$ cat src/rtl/recovery_ctrl_pkg.sv
// Shared types and default timing constants for the lockstep recovery controller.
package ft_recovery_pkg;

  typedef enum logic [2:0] {
    ST_IDLE,
    ST_HALT,
    ST_CORE_RST,
    ST_RESTORE,
    ST_RESUME,
    ST_FAIL
  } state_e;

  localparam int DEF_DRAIN_CYCLES = 4;
  localparam int DEF_RST_CYCLES   = 2;
  localparam int DEF_MAX_RETRY    = 3;
  localparam int DEF_CLEAN_WINDOW = 1024;

  function automatic int max2(input int a, input int b);
    return (a > b) ? a : b;
  endfunction

endpackage

$ cat src/rtl/recovery_ctrl_if.sv
// Comparator, SGPR read port and core control bundle of the recovery controller.
interface recovery_ctrl_if #(
  parameter int ADDR_WIDTH = 5,
  parameter int DATA_WIDTH = 32
);
  logic                  wb_valid_i;
  logic                  mismatch_i;
  logic [ADDR_WIDTH-1:0] sgpr_raddr_o;
  logic [DATA_WIDTH-1:0] sgpr_rdata_i;
  logic                  halt_o;
  logic                  core_rst_n_o;
  logic                  core_we_o;
  logic [ADDR_WIDTH-1:0] core_waddr_o;
  logic [DATA_WIDTH-1:0] core_wdata_o;
  logic                  busy_o;
  logic [7:0]            err_count_o;
  logic                  fatal_o;

  modport master (
    output wb_valid_i, mismatch_i, sgpr_rdata_i,
    input  sgpr_raddr_o, halt_o, core_rst_n_o, core_we_o, core_waddr_o,
           core_wdata_o, busy_o, err_count_o, fatal_o
  );

  modport slave (
    input  wb_valid_i, mismatch_i, sgpr_rdata_i,
    output sgpr_raddr_o, halt_o, core_rst_n_o, core_we_o, core_waddr_o,
           core_wdata_o, busy_o, err_count_o, fatal_o
  );
endinterface

$ cat src/rtl/recovery_ctrl.sv
// Halts both cores on a lockstep mismatch, resets them, restores the register
// file from the SGPR copy and resumes; gives up after too many retries.
module recovery_ctrl
  import ft_recovery_pkg::*;
#(
  parameter int ADDR_WIDTH   = 5,
  parameter int DATA_WIDTH   = 32,
  parameter int DRAIN_CYCLES = DEF_DRAIN_CYCLES,
  parameter int RST_CYCLES   = DEF_RST_CYCLES,
  parameter int MAX_RETRY    = DEF_MAX_RETRY,
  parameter int CLEAN_WINDOW = DEF_CLEAN_WINDOW
) (
  input logic            clk,
  input logic            rst_n,
  recovery_ctrl_if.slave bus
);

  // One counter times HALT/CORE_RST and then serves as the restore address.
  localparam int CNT_W   = max2(ADDR_WIDTH, $clog2(max2(DRAIN_CYCLES, RST_CYCLES) + 1));
  localparam int RET_W   = $clog2(MAX_RETRY + 2);
  localparam int CLEAN_W = $clog2(CLEAN_WINDOW + 1);

  localparam logic [CNT_W-1:0]   DRAIN_LOAD  = CNT_W'(DRAIN_CYCLES - 1);
  localparam logic [CNT_W-1:0]   RST_LOAD    = CNT_W'(RST_CYCLES - 1);
  localparam logic [CNT_W-1:0]   FIRST_ADDR  = CNT_W'(1);
  localparam logic [RET_W-1:0]   RETRY_LIMIT = RET_W'(MAX_RETRY);
  localparam logic [CLEAN_W-1:0] CLEAN_DONE  = CLEAN_W'(CLEAN_WINDOW);

  state_e               state_reg, state_next;
  logic [CNT_W-1:0]     cnt_reg, cnt_next;
  logic [RET_W-1:0]     retry_reg, retry_next, retry_inc;
  logic [CLEAN_W-1:0]   clean_reg, clean_next;
  logic [7:0]           err_reg, err_next;
  logic                 restoring;
  logic [DATA_WIDTH-1:0] wdata;

  always_ff @(posedge clk) begin
    if (!rst_n) begin
      state_reg <= ST_IDLE;
      cnt_reg   <= '0;
      retry_reg <= '0;
      clean_reg <= '0;
      err_reg   <= '0;
    end else begin
      state_reg <= state_next;
      cnt_reg   <= cnt_next;
      retry_reg <= retry_next;
      clean_reg <= clean_next;
      err_reg   <= err_next;
    end
  end

  always_comb begin
    state_next = state_reg;
    cnt_next   = cnt_reg;
    retry_next = retry_reg;
    clean_next = clean_reg;
    err_next   = err_reg;
    retry_inc  = retry_reg + RET_W'(1);
    case (state_reg)
      ST_IDLE: begin
        if (bus.wb_valid_i && bus.mismatch_i) begin
          // A hit on the window-completion cycle still counts against the old retry value.
          err_next   = (err_reg == 8'hFF) ? err_reg : err_reg + 8'd1;
          retry_next = retry_inc;
          clean_next = '0;
          if (retry_inc > RETRY_LIMIT) begin
            state_next = ST_FAIL;
          end else begin
            state_next = ST_HALT;
            cnt_next   = DRAIN_LOAD;
          end
        end else if (clean_reg == CLEAN_DONE) begin
          retry_next = '0;
          clean_next = '0;
        end else begin
          clean_next = clean_reg + CLEAN_W'(1);
        end
      end
      ST_HALT: begin
        if (cnt_reg == '0) begin
          state_next = ST_CORE_RST;
          cnt_next   = RST_LOAD;
        end else begin
          cnt_next = cnt_reg - CNT_W'(1);
        end
      end
      ST_CORE_RST: begin
        if (cnt_reg == '0) begin
          state_next = ST_RESTORE;
          cnt_next   = FIRST_ADDR;
        end else begin
          cnt_next = cnt_reg - CNT_W'(1);
        end
      end
      ST_RESTORE: begin
        if (cnt_reg[ADDR_WIDTH-1:0] == '1) begin
          state_next = ST_RESUME;
          cnt_next   = '0;
        end else begin
          cnt_next = cnt_reg + CNT_W'(1);
        end
      end
      ST_RESUME: state_next = ST_IDLE;
      ST_FAIL:   state_next = ST_FAIL;
      default:   state_next = ST_IDLE;
    endcase
  end

  assign restoring = (state_reg == ST_RESTORE);

  for (genvar gi = 0; gi < DATA_WIDTH; gi++) begin : g_wdata
    assign wdata[gi] = restoring & bus.sgpr_rdata_i[gi];
  end

  assign bus.halt_o       = (state_reg != ST_IDLE);
  assign bus.core_rst_n_o = (state_reg != ST_CORE_RST);
  assign bus.core_we_o    = restoring;
  assign bus.sgpr_raddr_o = restoring ? cnt_reg[ADDR_WIDTH-1:0] : '0;
  assign bus.core_waddr_o = restoring ? cnt_reg[ADDR_WIDTH-1:0] : '0;
  assign bus.core_wdata_o = wdata;
  assign bus.busy_o       = (state_reg != ST_IDLE) && (state_reg != ST_FAIL);
  assign bus.err_count_o  = err_reg;
  assign bus.fatal_o      = (state_reg == ST_FAIL);

endmodule

$ cat src/flat_wrapper.sv
// flat-port wrapper written by rule: the top's interface ports become plain ports
module recovery_ctrl_flat import ft_recovery_pkg::*;
#(
  parameter int ADDR_WIDTH   = 5,
  parameter int DATA_WIDTH   = 32,
  parameter int DRAIN_CYCLES = DEF_DRAIN_CYCLES,
  parameter int RST_CYCLES   = DEF_RST_CYCLES,
  parameter int MAX_RETRY    = DEF_MAX_RETRY,
  parameter int CLEAN_WINDOW = DEF_CLEAN_WINDOW
)
  (clk, rst_n, bus_wb_valid_i, bus_mismatch_i, bus_sgpr_rdata_i, bus_sgpr_raddr_o, bus_halt_o, bus_core_rst_n_o, bus_core_we_o, bus_core_waddr_o, bus_core_wdata_o, bus_busy_o, bus_err_count_o, bus_fatal_o);
  recovery_ctrl_if #(.ADDR_WIDTH(ADDR_WIDTH), .DATA_WIDTH(DATA_WIDTH)) bus_i ();
  input logic clk;
  input logic rst_n;
  input wire logic [$bits(bus_i.wb_valid_i)-1:0] bus_wb_valid_i;
  input wire logic [$bits(bus_i.mismatch_i)-1:0] bus_mismatch_i;
  input wire logic [$bits(bus_i.sgpr_rdata_i)-1:0] bus_sgpr_rdata_i;
  output wire logic [$bits(bus_i.sgpr_raddr_o)-1:0] bus_sgpr_raddr_o;
  output wire logic [$bits(bus_i.halt_o)-1:0] bus_halt_o;
  output wire logic [$bits(bus_i.core_rst_n_o)-1:0] bus_core_rst_n_o;
  output wire logic [$bits(bus_i.core_we_o)-1:0] bus_core_we_o;
  output wire logic [$bits(bus_i.core_waddr_o)-1:0] bus_core_waddr_o;
  output wire logic [$bits(bus_i.core_wdata_o)-1:0] bus_core_wdata_o;
  output wire logic [$bits(bus_i.busy_o)-1:0] bus_busy_o;
  output wire logic [$bits(bus_i.err_count_o)-1:0] bus_err_count_o;
  output wire logic [$bits(bus_i.fatal_o)-1:0] bus_fatal_o;
  assign bus_i.wb_valid_i = bus_wb_valid_i;
  assign bus_i.mismatch_i = bus_mismatch_i;
  assign bus_i.sgpr_rdata_i = bus_sgpr_rdata_i;
  assign bus_sgpr_raddr_o = bus_i.sgpr_raddr_o;
  assign bus_halt_o = bus_i.halt_o;
  assign bus_core_rst_n_o = bus_i.core_rst_n_o;
  assign bus_core_we_o = bus_i.core_we_o;
  assign bus_core_waddr_o = bus_i.core_waddr_o;
  assign bus_core_wdata_o = bus_i.core_wdata_o;
  assign bus_busy_o = bus_i.busy_o;
  assign bus_err_count_o = bus_i.err_count_o;
  assign bus_fatal_o = bus_i.fatal_o;
  recovery_ctrl #(.ADDR_WIDTH(ADDR_WIDTH), .DATA_WIDTH(DATA_WIDTH), .DRAIN_CYCLES(DRAIN_CYCLES), .RST_CYCLES(RST_CYCLES), .MAX_RETRY(MAX_RETRY), .CLEAN_WINDOW(CLEAN_WINDOW)) u_core (.clk(clk), .rst_n(rst_n), .bus(bus_i));
endmodule
$ cat config.mk
export PLATFORM = ihp-sg13g2
export DESIGN_NAME = recovery_ctrl_flat
export DESIGN_NICKNAME = d
export VERILOG_FILES = /design/src/rtl/recovery_ctrl_pkg.sv /design/src/rtl/recovery_ctrl_if.sv /design/src/rtl/recovery_ctrl.sv /design/src/flat_wrapper.sv
export SDC_FILE = /design/constraint.sdc
export NUM_CORES = 1
export LEC_CHECK = 0
export ABC_AREA = 1
export BUFFER_PORTS_ARGS = -buffer_cell sg13g2_buf_4
export CORE_UTILIZATION = 30
export DETAILED_ROUTE_END_ITERATION = 10
export MAX_ROUTING_LAYER = Metal4
export PLACE_DENSITY = 0.59
export SLEW_MARGIN = 10
export SYNTH_ARGS = -nofsm -noshare
export SYNTH_HDL_FRONTEND = slang
export SYNTH_SLANG_ARGS = --single-unit
export TNS_END_PERCENT = 10
$ cat constraint.sdc
create_clock -name clk -period 2.8 [get_ports clk]
set_input_delay 0.28 -clock clk [delete_from_list [all_inputs] [get_ports clk]]
set_output_delay 0.28 -clock clk [all_outputs]
set_load 0.02 [all_outputs]
# Word level (Yosys, flattened, before mapping)
# Index checks and enable logic that the tools add are counted.
# word_totals
mem_bits_rw	0
register_bits	30
romBits	0
in_bits	36
output_inout_bits	55
mem_count	0
word_cells	86
latch_bits	0
# classes
muxes	16
n_eq_ne	14
addsub	5
n_lt_le_gt_ge	1
reduce_logical	12
mul	0
shift	0
div	0
n_bitwise	33
# ops
operator	count
$and 1x1->1	32
$mux 5	5
$mux 11	2
$mux 3	7
$pmux 3 s5	1
$pmux 5 s3	1
$add 11x1->11 const B	1
$eq 11x11->1 const B	1
$add 8x1->8 const B	1
$eq 8x8->1 const B	1
$eq 3x2->1 const B	2
$ne 2x1->1 const B	3
$reduce_and 3->1	2
$reduce_bool 3->1	2
$add 5x1->5 const B	1
$eq 5x5->1 const B	1
$logic_not 5->1	1
$sub 5x1->5 const B	1
$ne 2x2->1 const B	2
$reduce_and 4->1	1
$add 3x1->3 const B	1
$eq 3x1->1 const B	1
$eq 3x3->1 const B	1
$gt 3x2->1 const B	1
8 further kinds	9

# Depth between registers and ports, before layout
# Gate-level depths: netlist of run 1.
# logic_depth
word_depth	5
ltp_mapped	10
mapped_depth_nobuf	10

# Least setup slack after synthesis of run 1
# Ideal clock, no wire load.
# synth_path
path_type	reg2out
from	register u_core.state_reg[1]
to	output port bus_sgpr_raddr_o[1]
path_stages_with_launch	7
arrival_time_ns	1.324
path_buffers	2
required_ns	2.520
setup_slack_ns	1.196
path_cell_list	dfrbpq_1 inv_1 nor3_1 inv_1 buf_1 nor2b_1 buf_1
# synth_via
elab_chain_len	2
# synth_rtl
element	line_no	source
start, declared	recovery_ctrl.sv:29	state_e state_reg, state_next;
start signal, assigned	recovery_ctrl.sv:45	state_reg <= state_next;
$eq 3x2->1	recovery_ctrl.sv:110	assign restoring = (state_reg == ST_RESTORE);
net bus_core_we_o	flat_wrapper.sv:21	output wire logic [$bits(bus_i.core_we_o)-1:0] bus_core_we_o;
$mux 5	n/a	
end, declared	flat_wrapper.sv:18	output wire logic [$bits(bus_i.sgpr_raddr_o)-1:0] bus_sgpr_raddr_o;
# The timed path passes the listed nets, and every way through them passes these cells.

# Worst setup path after layout of run 1
# layout_path
from	register u_core.state_reg[1]
to	output port bus_core_wdata_o[28]
# layout_via
elab_chain_len	2
# layout_rtl
element	line_no	source
$eq 3x2->1	recovery_ctrl.sv:110	
$and 1x1->1	recovery_ctrl.sv:113	assign wdata[gi] = restoring & bus.sgpr_rdata_i[gi];
end, declared	flat_wrapper.sv:23	output wire logic [$bits(bus_i.core_wdata_o)-1:0] bus_core_wdata_o;
# No other way between the ends.

==> results.cfg, run 1 <==
[outcome]
outcome = finished clean

[clock_tree]
htree_num_levels = 3
insertion_delay_ns = 0.22
cts_tree = built
cts_sinks = 30
clock_path_buffers = 2
holdBufCountCts = 0
clkTransAtPathRegs_ns = 0.04
cts_buffers = 9
post-cts-setup-buffer-count = 0
cts_resized = 0
cts_root_buf = buf_4

[synth]
avgSynthCellArea_um2 = 13.1
ys_types = 27
synth-seq-cells = 30
muxShareOfSynthArea_pct = 0
ys_top_cells_by_area = dfrbpq_1, nand2_1, nor2b_1
synth_top_cell_by_area = dfrbpq_1
synth-compound-area-share_pct = 12.4
synth-xor-area-share_pct = 2.89
synthesis.area_um2 = 3520
synthSimpleGateAreaFrac_pct = 35.7
yosysSeqAreaShare_pct = 41.8
yosysWarnings = 1
synth_top_cell_area_share_pct = 41.8
synth_comb_area_leader = simple AND/OR/NAND/NOR gates
postSynthCellCount = 269

[power_and_ir_drop]
p_leak_nw = 422
power_density_nw_per_um2 = 272
ir_drop_mv = 3.55

[sta]
finalCritPeriodShare_pct = 60.9
rsz0062_at_grt = false
slew_viol_final = 0
finalSetupTns_ns = 0
skew_ns = 0.00556
slew_headroom_pct = 88.6
hold_violations = 0
period_needed_ns = 1.70
tightest_slew_ns = 0.286
drv_fanout = 0
whs_ns = 0.239
finalSetupViolCount = 0
timing.fmax_ghz = 0.587

[floorplanning]
die_h_um = 143
start_util_pct = 30.8
taps = 0
io_pins = 91
die_w_um = 143
num_rows = 28
design.die.area_um2 = 20500
coreArea_um2 = 11400

[route]
wl_metal4_um = 96
wl_metal3_mm = 4.56
initialDrtViolationCount = 94
wirelength_mm = 8.32
wl_metal2_mm = 3.66
postRouteAntennaNets = 0
first_pass_iters = 4
vias = 2050
viasPerCell = 5.15
drc = 0
wl_per_cell_um = 20.9

[placed_design]
port-buffer-count = 90
dpl-instance-area_um2 = 5030
hpwl_mm = 7.03
place_congestion = 0.569
dp_cells = 387

[critical_path]
worstSetupPathType = reg -> out
critPathCaptureType = primary output
start_kind = flop
cp.required_ns = 2.52
cp.arrival_ns = 1.42
worstRegToRegCells = 11
worst-path-max-fanout = 8

[flow_run]
cap_violations = 0

[min_path]
hp-class = in -> reg
holdPathStages = 3

[finish]
drive_above_1_share_pct = 28.9
final_cell_area_um2 = 5170
n_antenna_cell = 0
final_common_cell = buf_4
largest_reg_flops = 11
instances_no_fill = 398
finalNetCount = 434
area_growth_pct = 46.9
layout_common_cells = buf_4, nand2_1, nor2b_1

[global_route]
grt_pass1_vias = 2057
overflow = 0
grt_max_degree = 9
grt_pass1_wl_mm = 12.7
grt_usage_pct = 7.77
antenna_found_initial = 0
==> per-layer routing <==
metal   part of all wire, %  vias up  track usage [%]
Metal5                    0        -                -
Metal4                  1.2        0                0
Metal1                    -     1123                -
Metal2                   44      894             12.7
Metal3                   55       33             9.99
==> per-stage QoR <==
| stage | util (%) | power [mW] | setup WS (ns) |
|---|---|---|---|
| 2_1_floorplan | - | 0.998 | 1.20 |
| 3_3_place_gp | 44.0 | 1.19 | 1.38 |
| 3_5_place_dp | 44.0 | 1.19 | 1.31 |
| 4_1_cts | 45.2 | 1.42 | 1.05 |
| 5_1_grt | 45.2 | 1.50 | 0.871 |
| 6_report | 45.2 | 1.41 | 1.10 |
==> final timing paths <==
check	slack, ns	endpoint	start
setup / recovery	1.10	bus_core_wdata_o[28]	u_core.state_reg[1]
hold / removal	0.24	u_core.clean_reg[0]	rst_n
setup reg to reg	1.44	u_core.retry_reg[1]	u_core.state_reg[0]
hold reg to reg	0.30	u_core.bus.err_count_o[2]	u_core.bus.err_count_o[2]
==> where the power goes <==
part	switching, mW	internal, mW
sequential	0.0341	0.658
combinational	0.292	0.202
clock	0.103	0.119
total	0.428	0.979
==> layout make-up <==
type,count,area [um^2]
sequential,30,1470
timing repair buffer,100,1380
clock inverter,2,10.9
clock buffer,9,131
fill,720,6260
multi-input combinational,197,1790
inverter,30,167
tie,30,218
==> worst max-delay path, stage by stage, from the launching register on <==
cell      delay [ns]
dfrbpq_1        0.22
inv_1           0.07
nor3_1          0.22
inv_1           0.16
buf_1           0.17
buf_1           0.16
nor2b_1         0.09
buf_4           0.12
==> cells in the mapped netlist (all sizes together) <==
cell and number:
xnor2 5, a22oi 3, nand4 2, o21ai 13, nand2 52, a21o 1, nor2 23, nand2b 2
inv 30, and2 2, xor2 2, nor2b 37, nor3 10, buf 11, a21oi 22, a221oi 5
dfrbpq 30, nand3b 1, nand3 16, nor4 1, tiehi 1
==> logic make-up (layout without fill, tap and decap cells) <==
| family | Yosys count | count (layout) |
|---|---|---|
| simple gates | 146 | 146 |
| flops | 30 | 30 |
| compound gates | 44 | 44 |
| buf+inv | 41 | 141 |
| xor+xnor | 7 | 7 |
| other cells | 1 | 30 |
(Power assumes the default switching activity.)
==> inputs of run 2 (changes only) <==
--- a/config.mk
+++ b/config.mk
@@ -5,12 +5,12 @@
 export SDC_FILE = /design/constraint.sdc
 export NUM_CORES = 1
 export LEC_CHECK = 0
-export ABC_AREA = 1
+export ABC_AREA = 0
 export BUFFER_PORTS_ARGS = -buffer_cell sg13g2_buf_4
 export CORE_UTILIZATION = 30
 export DETAILED_ROUTE_END_ITERATION = 10
 export MAX_ROUTING_LAYER = Metal4
-export PLACE_DENSITY = 0.59
+export PLACE_DENSITY = 0.6
 export SLEW_MARGIN = 10
 export SYNTH_ARGS = -nofsm -noshare
 export SYNTH_HDL_FRONTEND = slang
==> constraint.sdc (replaced) <==
create_clock -name clk -period 1.5 [get_ports clk]
set_input_delay 0.15 -clock clk [delete_from_list [all_inputs] [get_ports clk]]
set_output_delay 0.15 -clock clk [all_outputs]
set_load 0.02 [all_outputs]
==> run 2 against run 1 <==
Clock-buffer cell count is the same. Final area increased by 6.9%. Sequential share of layout area down 1.8 points. Die area rose by 7.0%. Flip-flop and latch count stayed put. Worst setup slack got worse by 0.94 ns. First-iteration DRC count is 50% higher.
==> results.cfg, run 2 <==
[clock_tree]
cts_root_buf = buf_4
holdBufCountCts = 0
clock_path_buffers = 2
htree_num_levels = 3
cts_tree = built
cts_sinks = 30
cts_buffers = 9
insertion_delay_ns = 0.22
clkTransAtPathRegs_ns = 0.04

[route]
wl_per_cell_um = 22.9
viasPerCell = 5.41
postRouteAntennaNets = 0
initialDrtViolationCount = 141
first_pass_iters = 4
drc = 0
vias = 2256
wirelength_mm = 9.55

[power_and_ir_drop]
total_power_mw = 2.66
p_leak_nw = 457
ir_drop_mv = 7.05
swShare_pct = 31.3
power_density_nw_per_um2 = 481
clkPwrFrac_pct = 16.1
p_seq_share_pct = 47.9
p_int_mw = 1.83
power_switching_mw = 0.833
pwr-share-comb_pct = 36.0

[synth]
synthTopCellsByCount = and2_1, nor2_1, dfrbpq_1
yosysWarnings = 1
ys.flop_type = dfrbpq_1
ys_top_cells_by_area = dfrbpq_1, and2_1, nor2_1
synth.most_common_cell = and2_1
postSynthCellCount = 286
synthesis.area_um2 = 3840
synth-seq-cells = 30
synth_top_cell_by_area = dfrbpq_1
synth_top_cell_area_share_pct = 38.2
avgSynthCellArea_um2 = 13.4
ys_types = 33
yosysSeqAreaShare_pct = 38.2

[sta]
slew_headroom_pct = 90.1
tightest_slew_ns = 0.247
period_needed_ns = 1.35
timing.fmax_ghz = 0.741
finalSetupViolCount = 0
rsz0062_at_grt = false
finalSetupTns_ns = 0
slew_viol_final = 0
finalCritPeriodShare_pct = 90.0
skew_ns = 0.00577
drv_fanout = 0
hold_violations = 0

[outcome]
outcome = finished clean

[critical_path]
path_buf_inv = 4
max_stage_delay_ns = 0.22
critPathCaptureType = primary output
cp_slowest_cell = dfrbpq_2
worstRegToRegCells = 7
start_kind = flop
worstSetupPathType = reg -> out
path_cells = nand2_1 -> nand2b_2 -> inv_2 -> buf_2 -> buf_2 -> and2_1 -> buf_4
reg2reg_to = u_core.clean_reg[9]
startpoint = u_core.state_reg[0]
r2r-start = u_core.state_reg[2]
cp.required_ns = 1.35
cp_top_family = buffers and inverters
worst-path-max-fanout = 8
cp.arrival_ns = 1.20
critPathMostFrequentCell = buf_2
reg2reg_slack_ns = 0.29

[finish]
final_common_cell = buf_4
final_util_pct = 44.7
n_fill_cell = 798
area_growth_pct = 43.8
layout_common_cells = buf_4, and2_1, nor2_1, tiehi, dfrbpq_1
finalNetCount = 453
final_cell_area_um2 = 5530
n_antenna_cell = 0
drive_above_1_share_pct = 27.1
largest_reg_flops = 11

[placed_design]
port-buffer-count = 90
hpwl_mm = 7.82
place_congestion = 0.599
dpl-instance-area_um2 = 5380

[global_route]
grt_pass1_wl_mm = 15.1
grt_usage_pct = 8.53
antenna_found_initial = 0
grt_max_degree = 9
overflow = 0
grt_pass1_vias = 2289

[floorplanning]
design.die.area_um2 = 22000
io_pins = 91
taps = 0
die_w_um = 148
coreArea_um2 = 12400
num_rows = 29
die_h_um = 148
start_util_pct = 31.1

[min_path]
hp-start = rst_n
min_to = u_core.bus.err_count_o[6]
holdPathStages = 2
hp-class = in -> reg

[flow_run]
cap_violations = 0
[run 2: cell count changes after synthesis, sizes merged, moves of 10 or more]
| cell | change |
|---|---|
| nor2b | -32 |
| and2 | +41 |
| nand3 | -11 |
| o21ai | +12 |
| buf | +10 |
| nor2 | +10 |
| inv | -21 |
| nand2 | -31 |
[run 2: layer usage]
layer | wire length [um] | global-route usage [%]
Metal2 | 5940 | 17.5
Metal3 | 3500 | 8.19
Metal4 | 108 | 0
Metal5 | 0 | -
[run 2: final cells by class]
class / count / area [um^2] / area share, %
Clock buffer: 9 / 131 / 2.36
Clock inverter: 2 / 10.9 / 0.197
Inverter: 9 / 52.6 / 0.952
Multi-Input combinational cell: 225 / 2160 / 39.0
Sequential cell: 30 / 1470 / 26.6
Tie cell: 30 / 218 / 3.94
Timing Repair Buffer: 112 / 1490 / 26.9
[run 2: worst max path at each step]
stage | to | slack (ns) | cells past startpoint
3_3_place_gp | u_core.clean_reg[9] | 0.30 | 7
6_report | bus_core_wdata_o[31] | 0.15 | 7
5_1_grt | bus_core_wdata_o[0] | 0.0005 | 7
3_5_place_dp | bus_core_wdata_o[5] | 0.22 | 7
4_1_cts | bus_core_wdata_o[5] | 0.008 | 7
2_1_floorplan | bus_sgpr_raddr_o[0] | 0.35 | 7
[run 2: timing repair]
| action | 4_1_cts | 5_1_grt |
|---|---|---|
| gates cloned | 0 | 0 |
| setup endpoints to repair | 13 | 23 |
| setup buffers | 0 | 0 |
| resized for setup | 1 | 3 |
[run 2: cells by family (layout without fill, tap and decap cells)]
| group | after synthesis | after routing | share of synthesized area [%] |
|---|---|---|---|
| compound gates | 61 | 61 | 15.3 |
| flops | 30 | 30 | 38.2 |
| mux | 1 | 1 | 0.472 |
| simple gates | 156 | 156 | 37.5 |
| xor+xnor | 7 | 7 | 2.64 |
| buf+inv | 30 | 132 | 5.66 |
| other cells | 1 | 30 | 0.189 |
[run 2: power groups by stage]
stage          Combinational, mW  Clock (mW)  Sequential, mW
6_report                   0.958       0.429            1.27
5_1_grt                     1.07       0.484            1.29
4_1_cts                    0.962       0.448            1.27
3_5_place_dp               0.957           0            1.29
3_3_place_gp               0.961           0            1.28
2_1_floorplan              0.637           0            1.26
[run 2: through the flow]
step	hold slack [ns]	worst slack, ns	std cells
2_1_floorplan	0.264	0.348	315
3_3_place_gp	0.319	0.299	406
3_5_place_dp	0.316	0.224	406
4_1_cts	0.102	0.00785	417
5_1_grt	0.101	0.000494	417
6_report	0.113	0.151	417
